File: src/rtl/mvm_pkg.sv
// rtl/mvm_pkg.sv - shared types, defaults and requantization for the MVM result collector
package mvm_pkg;

    localparam int MVM_K = 16;
    localparam int MVM_B = 8;

    typedef logic signed [2*MVM_B-1:0] acc_t;
    typedef logic signed [MVM_B-1:0]   res_t;

    typedef struct packed {
        logic last;
        res_t data;
    } fifo_entry_t;

    typedef enum logic {
        ST_IDLE,
        ST_CAPTURE
    } state_t;

    // Round half up, arithmetic shift, then clamp to the signed B-bit range.
    // One guard bit keeps x + rounding constant from wrapping.
    function automatic res_t requant(acc_t x, logic [4:0] shift);
        logic signed [2*MVM_B:0] w;
        logic signed [2*MVM_B:0] rnd;
        res_t r;
        w = {x[2*MVM_B-1], x};
        if (shift != 5'd0) begin
            rnd = '0;
            rnd[shift - 5'd1] = 1'b1;
            w = (w + rnd) >>> shift;
        end
        if (w[2*MVM_B] && !(&w[2*MVM_B:MVM_B-1])) begin
            r = {1'b1, {(MVM_B-1){1'b0}}};
        end else if (!w[2*MVM_B] && (|w[2*MVM_B:MVM_B-1])) begin
            r = {1'b0, {(MVM_B-1){1'b1}}};
        end else begin
            r = w[MVM_B-1:0];
        end
        return r;
    endfunction

endpackage

File: src/rtl/mvm_result_fifo.sv
// rtl/mvm_result_fifo.sv - circular result FIFO with occupancy count, head shown while non-empty
module mvm_result_fifo
    import mvm_pkg::*;
#(
    parameter int DEPTH = 32,
    parameter int AW    = (DEPTH > 1) ? $clog2(DEPTH) : 1,
    parameter int CW    = $clog2(DEPTH + 1)
) (
    input  logic        clk,
    input  logic        reset,
    input  logic        push_valid_i,
    input  fifo_entry_t push_entry_i,
    input  logic        pop_ready_i,
    output logic        out_valid_o,
    output fifo_entry_t out_entry_o,
    output logic [CW-1:0] count_o
);

    fifo_entry_t   mem_q [DEPTH];
    logic [AW-1:0] wr_ptr_q, wr_ptr_d;
    logic [AW-1:0] rd_ptr_q, rd_ptr_d;
    logic [CW-1:0] count_q, count_d;
    logic          pop;

    assign pop = pop_ready_i && (count_q != '0);

    always_comb begin
        wr_ptr_d = wr_ptr_q;
        rd_ptr_d = rd_ptr_q;
        count_d  = count_q;
        if (push_valid_i) begin
            wr_ptr_d = (wr_ptr_q == AW'(DEPTH - 1)) ? '0 : wr_ptr_q + AW'(1);
        end
        if (pop) begin
            rd_ptr_d = (rd_ptr_q == AW'(DEPTH - 1)) ? '0 : rd_ptr_q + AW'(1);
        end
        case ({push_valid_i, pop})
            2'b10:   count_d = count_q + CW'(1);
            2'b01:   count_d = count_q - CW'(1);
            default: count_d = count_q;
        endcase
    end

    always_ff @(posedge clk) begin
        if (reset) begin
            wr_ptr_q <= '0;
            rd_ptr_q <= '0;
            count_q  <= '0;
        end else begin
            wr_ptr_q <= wr_ptr_d;
            rd_ptr_q <= rd_ptr_d;
            count_q  <= count_d;
        end
    end

    always_ff @(posedge clk) begin
        if (push_valid_i) begin
            mem_q[wr_ptr_q] <= push_entry_i;
        end
    end

    // Head forced to zero when empty so stale storage never leaks onto the stream.
    assign out_valid_o = (count_q != '0);
    assign out_entry_o = out_valid_o ? mem_q[rd_ptr_q] : '0;
    assign count_o     = count_q;

endmodule

File: src/rtl/mvm_result_collector.sv
// rtl/mvm_result_collector.sv - captures K MVM results per done pulse, requantizes, queues them
// Optional build macro RESULT_RELU_EN clamps negative requantized results to zero.
module mvm_result_collector
    import mvm_pkg::*;
#(
    parameter int K     = MVM_K,
    parameter int B     = MVM_B,
    parameter int SHIFT = 4,
    parameter int DEPTH = 32
) (
    input  logic           clk,
    input  logic           reset,
    input  logic           done_in,
    input  logic [2*B-1:0] data_in,
    output logic           out_valid,
    input  logic           out_ready,
    output logic [B-1:0]   out_data,
    output logic           out_last,
    output logic           busy,
    output logic           overflow
);

    localparam int IW = (K > 1) ? $clog2(K) : 1;
    localparam int CW = $clog2(DEPTH + 1);

    state_t        state_q;
    logic [IW-1:0] idx_q;
    logic          busy_q;
    logic          overflow_q;
    logic [CW-1:0] fifo_count;
    logic          admit;
    logic          push_valid;
    res_t          res_sat;
    res_t          res_out;
    fifo_entry_t   push_entry;
    fifo_entry_t   head;

    // A whole vector is reserved up front, so the capture pushes never see a full FIFO.
    assign admit = ({1'b0, fifo_count} + (CW+1)'(K)) <= (CW+1)'(DEPTH);

    assign res_sat = requant(acc_t'(data_in), 5'(SHIFT));

`ifdef RESULT_RELU_EN
    assign res_out = res_sat[B-1] ? '0 : res_sat;
`else
    assign res_out = res_sat;
`endif

    assign push_valid      = (state_q == ST_CAPTURE);
    assign push_entry.last = (idx_q == IW'(K - 1));
    assign push_entry.data = res_out;

    always_ff @(posedge clk) begin
        if (reset) begin
            state_q    <= ST_IDLE;
            idx_q      <= '0;
            busy_q     <= 1'b0;
            overflow_q <= 1'b0;
        end else begin
            case (state_q)
                ST_IDLE: begin
                    if (done_in) begin
                        if (admit) begin
                            state_q <= ST_CAPTURE;
                            idx_q   <= '0;
                            busy_q  <= 1'b1;
                        end else begin
                            overflow_q <= 1'b1;
                        end
                    end
                end
                ST_CAPTURE: begin
                    idx_q <= idx_q + IW'(1);
                    if (idx_q == IW'(K - 1)) begin
                        state_q <= ST_IDLE;
                        idx_q   <= '0;
                        busy_q  <= 1'b0;
                    end
                end
            endcase
        end
    end

    mvm_result_fifo #(
        .DEPTH (DEPTH)
    ) u_fifo (
        .clk          (clk),
        .reset        (reset),
        .push_valid_i (push_valid),
        .push_entry_i (push_entry),
        .pop_ready_i  (out_ready),
        .out_valid_o  (out_valid),
        .out_entry_o  (head),
        .count_o      (fifo_count)
    );

    assign out_data = head.data;
    assign out_last = head.last;
    assign busy     = busy_q;
    assign overflow = overflow_q;

endmodule

File: config.mk
export PLATFORM = ihp-sg13g2
export DESIGN_NAME = mvm_result_collector
export DESIGN_NICKNAME = d
export VERILOG_FILES = /design/src/rtl/mvm_pkg.sv /design/src/rtl/mvm_result_fifo.sv /design/src/rtl/mvm_result_collector.sv
export SDC_FILE = /design/constraint.sdc
export NUM_CORES = 1
export LEC_CHECK = 0
export BUFFER_PORTS_ARGS = -buffer_cell sg13g2_buf_2
export CAP_MARGIN = 15
export CORE_ASPECT_RATIO = 1.1
export CORE_MARGIN = 30
export CORE_UTILIZATION = 30
export DETAILED_ROUTE_END_ITERATION = 7
export SLEW_MARGIN = 20
export SYNTH_ARGS = -nofsm -noshare
export SYNTH_HDL_FRONTEND = slang
export SYNTH_SLANG_ARGS = --single-unit
export TNS_END_PERCENT = 5
File: constraint.sdc
create_clock -name clk -period 1.1 [get_ports clk]
set_input_delay 0.165 -clock clk [delete_from_list [all_inputs] [get_ports clk]]
set_output_delay 0.165 -clock clk [all_outputs]
set_load 0.1 [all_outputs]
==> results.cfg, run 1 <==
[final_layout]
final_cell_area_mm2 = 0.0366
diodes = 0
fin_nets = 1771
final_cells = 1750
area_growth_pct = 33.1
drive_above_1_share_pct = 19.6

[placement]
place.port_buffers = 28
place_area_mm2 = 0.0333
dp.cells = 1680
hpwl_um = 38900
dpl_worst_slack_ps = -668
place_congestion = 0.492

[worst_setup_path]
critPathBufInv = 2
slowest_stage = and4_2
worstPathMaxFanout = 5
cp-start-kind = register
critPathRequiredTime_ps = 940
worstPathArrival_ps = 1560
critPathTopFamily = simple AND/OR/NAND/NOR gates
rr_worst_depth = 7
crit_chain = buf_8 > mux4_1 > mux2_1 > nand2b_1 > a22oi_1 > and4_2 > buf_16
worst-path-stages = 7
critPathKind = register to output pin
crit_path_end_kind = output pin
slowest_delay_ps = 270

[route]
drt-total-wl_um = 52800
ant_nets = 0
vias = 9865
drc = 0
viasPerCell = 5.64
wl_per_cell_um = 30.1
drtIter0Drc = 325
drt_pass1_iterations = 4

[sta]
drv_fanout = 0
rsz0062_at_grt = yes
worst_pin_slew_ps = 298
hold_ws_ps = 160
period_share_pct = 157
slew_viol_final = 0
clock_skew_ps = 8.72
fin_ws_ps = -629
finalHoldViolCount = 0
setup_viol = 200
fmax_mhz = 578
slew_headroom_pct = 88.1
layout_min_cycle_time_ps = 1730

[global_route]
overflow = 0
grt_max_degree = 9
grt_pass1_vias = 11122
antenna_found_initial = 0
grt_pass1_wl_um = 80400
grt.total_usage_pct = 5.22

[clocking]
cts_buffer_depth = 3
cts-buffers-inserted = 49
clockRootBuffer = buf_16
clkTransAtPathRegs_ps = 20
clk_latency_ps = 270
cts_tree = built
cts_max_level = 3
cts_sinks = 316

[yosys]
syn_inst = 1087
yosys_warnings = 1
ys_ff_latch = 316
yosysSeqAreaShare_pct = 56.2
syn_area_per_cell_um2 = 25.3
synth_cell_type_count = 33
ys_dominant_reg_cell = dfrbpq_1
syn_area_mm2 = 0.0275

[power]
p_leak_nw = 3650
p_per_area_mw_per_mm2 = 888
ir_worst_vdd_mv = 20.8

[floorplanning]
fp.dieH_um = 378
coreArea_mm2 = 0.0905
rows = 83
start_util_pct = 30.4
die-width_um = 349
die_area_mm2 = 0.132
ios = 32
well_tap_count = 0

[hold_path]
hp-class = input port to register
worstHoldPathCells = 5

[outcome]
outcome = finished, violations left
violations = setup timing

[run]
cap_violations = 0
[placed cells by master, fill, tap and decap left out, types with 6 or more instances in the layout]
cell,n
a21oi_1,11
a21oi_2,9
and2_1,7
buf_1,205
buf_16,69
buf_2,64
buf_4,41
buf_8,79
dfrbpq_1,311
inv_1,10
mux2_1,288
mux2_2,13
mux4_1,72
nand2_1,24
nand2_2,6
nand2b_1,19
nand3_1,12
nand4_1,10
nor2_1,24
nor2_2,34
nor2b_1,9
nor3_1,11
nor4_2,9
o21ai_1,34
tiehi,316
xnor2_1,9
xor2_1,9
[per-layer routing]
metal   vias to the layer above  track usage [%]  wire [um]
Metal5                        -                0          0
Metal4                        0                0        396
Metal3                       79             8.92      24300
Metal2                     4517             12.3      28100
Metal1                     5269                -          -
[what timing repair did]
action / in CTS / in global routing
setup buffers: 13 / 7
hold buffers: 0 / 0
resized for setup: 84 / 54
setup endpoints to repair: 292 / 315
pin swaps: 30 / 25
[worst paths after layout]
path / startpoint / slack (ps) / end
worst min-delay path: done_in / 160 / overflow
worst min register to register: idx_q[3] / 300 / idx_q[3]
worst max register to register: push_valid / -120 / u_fifo.mem_q[3][6]
worst max-delay path: register / -630 / out_data[3]
[cells in the mapped netlist (12+ instances only)]
master / number / share of area (%)
inv_1: 12 / 0.24
dfrbpq_1: 316 / 56
nand2_1: 28 / 0.74
mux2_1: 290 / 19
nand3_1: 12 / 0.40
nor2_1: 56 / 1.5
mux4_1: 72 / 10
buf_2: 65 / 2.1
o21ai_1: 34 / 1.1
a21oi_1: 16 / 0.53
nand2b_1: 23 / 0.76
buf_1: 26 / 0.69
[kinds of logic after synthesis]
logic type / count (synthesis) / share of synthesized area (%)
flops: 316 / 56.2
xor+xnor: 18 / 0.949
simple gates: 194 / 6.26
mux: 373 / 29.9
compound gates: 62 / 2.23
buf+inv: 123 / 4.42
other cells: 1 / 0.0264
[worst reg2reg max path, stage delays in order (launching register included)]
cell      delay (ps)
dfrbpq_2         200
buf_2             80
buf_1             70
nand3_1          120
buf_4            140
or4_1            210
buf_4            130
mux2_2           150
[through the flow]
stage	power, mW	setup TNS, ps	util [%]
after floorplan	20.3	-8700	-
after global placement	22.2	-85490	36.8
after detailed placement	22.3	-86500	36.8
after CTS	32.4	-14270	40.0
after global routing	33.4	-23250	40.5
final	32.5	-11530	40.5
[area by class of cell]
cell class                      count  area, um2
Clock buffer                       49       2220
Tie cell                          316       2290
Timing Repair Buffer              409       5430
Clock inverter                      1       10.9
Multi-Input combinational cell    647      11100
Inverter                           12       68.9
Fill cell                        5275      53900
Sequential cell                   316      15500
[report_power, final]
group / switching [mW] / total, mW / internal (mW)
clock network: 3.38 / 9.87 / 6.49
logic: 2.70 / 6.15 / 3.46
registers: 0.215 / 16.5 / 16.3
[sequential cells by signal, indices dropped and copies added, names as in the netlist, named ones only]
register         flops
busy                 1
idx_q                4
overflow             1
push_valid           1
u_fifo.count_o       6
u_fifo.mem_q       288
u_fifo.rd_ptr_q      5
u_fifo.wr_ptr_q      5
Power figures use the tool's default switching activity.
==> run 2: changes to the inputs <==
CORE_MARGIN = unset   (was 30)
CORE_UTILIZATION = 45   (was 30)
PLACE_DENSITY = 0.65   (was unset)
==> results.cfg, run 2 (same netlist as run 1, synthesis figures left out) <==
[global_route]
grt_pass1_vias = 10951
grt.total_usage_pct = 8.52
antenna_found_initial = 0
grt_pass1_wl_um = 78400
grt_max_degree = 9
overflow = 0

[final_layout]
mostFrequentLayoutCells = 316 x tiehi, 307 x dfrbpq_1, 289 x mux2_1
registers.top_by_ff_count = u_fifo.mem_q
diodes = 0
largest_reg_flops = 288
post-route-util_pct = 61.1
final_cells = 1800
drive_above_1_share_pct = 19.3
layout_commonest_cell = tiehi
fin_nets = 1821
area_growth_pct = 34.2

[clocking]
clkTransAtPathRegs_ps = 30
cts-buffers-inserted = 49
cts_max_level = 3
cts_sinks = 316
cts_tree = built
cts_buffer_depth = 3
cts-hold-fix-buffers = 0
clockRootBuffer = buf_8
clk_latency_ps = 310

[floorplanning]
start_util_pct = 45.5
fp.dieH_um = 294
die_area_mm2 = 0.0797
ios = 32
die-width_um = 271
well_tap_count = 0
coreArea_mm2 = 0.0605
rows = 68

[sta]
slew_headroom_pct = 89.6
clock_skew_ps = 11.2
drv_fanout = 0
fmax_mhz = 560
setup_viol = 162
fin_ws_ps = -686
finalHoldViolCount = 0
worst_pin_slew_ps = 261
period_share_pct = 162
fin_tns_setup_ps = -12230
layout_min_cycle_time_ps = 1790
rsz0062_at_grt = yes
slew_viol_final = 0

[outcome]
outcome = finished, violations left
violations = setup timing

[route]
drc = 0
ant_nets = 0
wl_metal2_um = 28800
drt_pass1_iterations = 4
vias = 9917
drtIter0Drc = 435
viasPerCell = 5.51
wl_per_cell_um = 28.5
wl_metal3_um = 21800
drt-total-wl_um = 51300
metal4_length_um = 676

[worst_setup_path]
crit_path_end_kind = output pin
critPathRequiredTime_ps = 940
cp-start-kind = register
critPathKind = register to output pin
worstPathMaxFanout = 7
worstPathArrival_ps = 1620

[hold_path]
hp-class = input port to register

[power]
ir_worst_vdd_mv = 9.80
total_power_mw = 32.2
p_per_area_mw_per_mm2 = 872
p_leak_nw = 1770

[placement]
place_congestion = 0.480
place.port_buffers = 28
hpwl_um = 37800
dp.cells = 1718

[run]
cap_violations = 0
## run 2: cell types whose count changed in the layout (fill, tap and decap cells not counted), moves of 3 or more
cell,change
nor2b_1,-3
buf_2,+20
dfrbpq_1,-4
buf_1,+49
nand2_1,-3
nor4_2,-3
nor4_1,+3
buf_4,-28
dfrbpq_2,+4
buf_8,+10
nand2_2,+3
nor2b_2,+3
## run 2: worst max-delay path: stages (launching register included)
cell	delay (ps)
dfrbpq_2	210
buf_1	120
buf_8	120
mux4_1	230
mux2_1	150
o21ai_1	170
a221oi_1	80
buf_2	130
buf_16	100
## run 2: layout make-up
cell class,count,area [um2]
tie,316,2290
sequential,316,15500
multi-input combinational,647,11100
timing repair buffer,459,5950
clock buffer,49,2030
inverter,12,67.1
clock inverter,1,10.9
fill,2867,23500
## run 2: timing repair
item                                    4_1_cts  5_1_grt
setup buffers                                27       17
pin swaps                                    30       25
cloned                                        0        0
resized for setup                            70       52
endpoints found under the setup margin      284      317
## run 2: report_power, final
group	internal [mW]	switching (mW)	total (mW)
clock network	5.88	3.27	9.14
logic	3.75	2.84	6.59
registers	16.3	0.196	16.5
## run 2: metal layers
metal,up-vias,track usage [%],part of all wire [%]
Metal5,-,0,0
Metal4,0,0.00542,1.3
Metal3,114,13.3,43
Metal2,4434,21.6,56
Metal1,5369,-,-
## run 2: path summary, 6_finish.rpt
check                                           end  slack, ps        from  cells past startpoint
worst max-delay path                    out_data[5]       -690    register                      8
worst min-delay path                       overflow        120     done_in                      5
worst max register to register  u_fifo.mem_q[14][2]       -100  push_valid                      8
worst min register to register             idx_q[3]        310    idx_q[3]                      2
## run 2: per-stage QoR
stage	hold slack (ps)	worst slack, ps	instance area, um2
2_1_floorplan	274	-779	30200
3_3_place_gp	287	-425	33900
3_5_place_dp	294	-423	33900
4_1_cts	87.3	-698	36600
5_1_grt	95.4	-782	36900
6_report	116	-686	36900
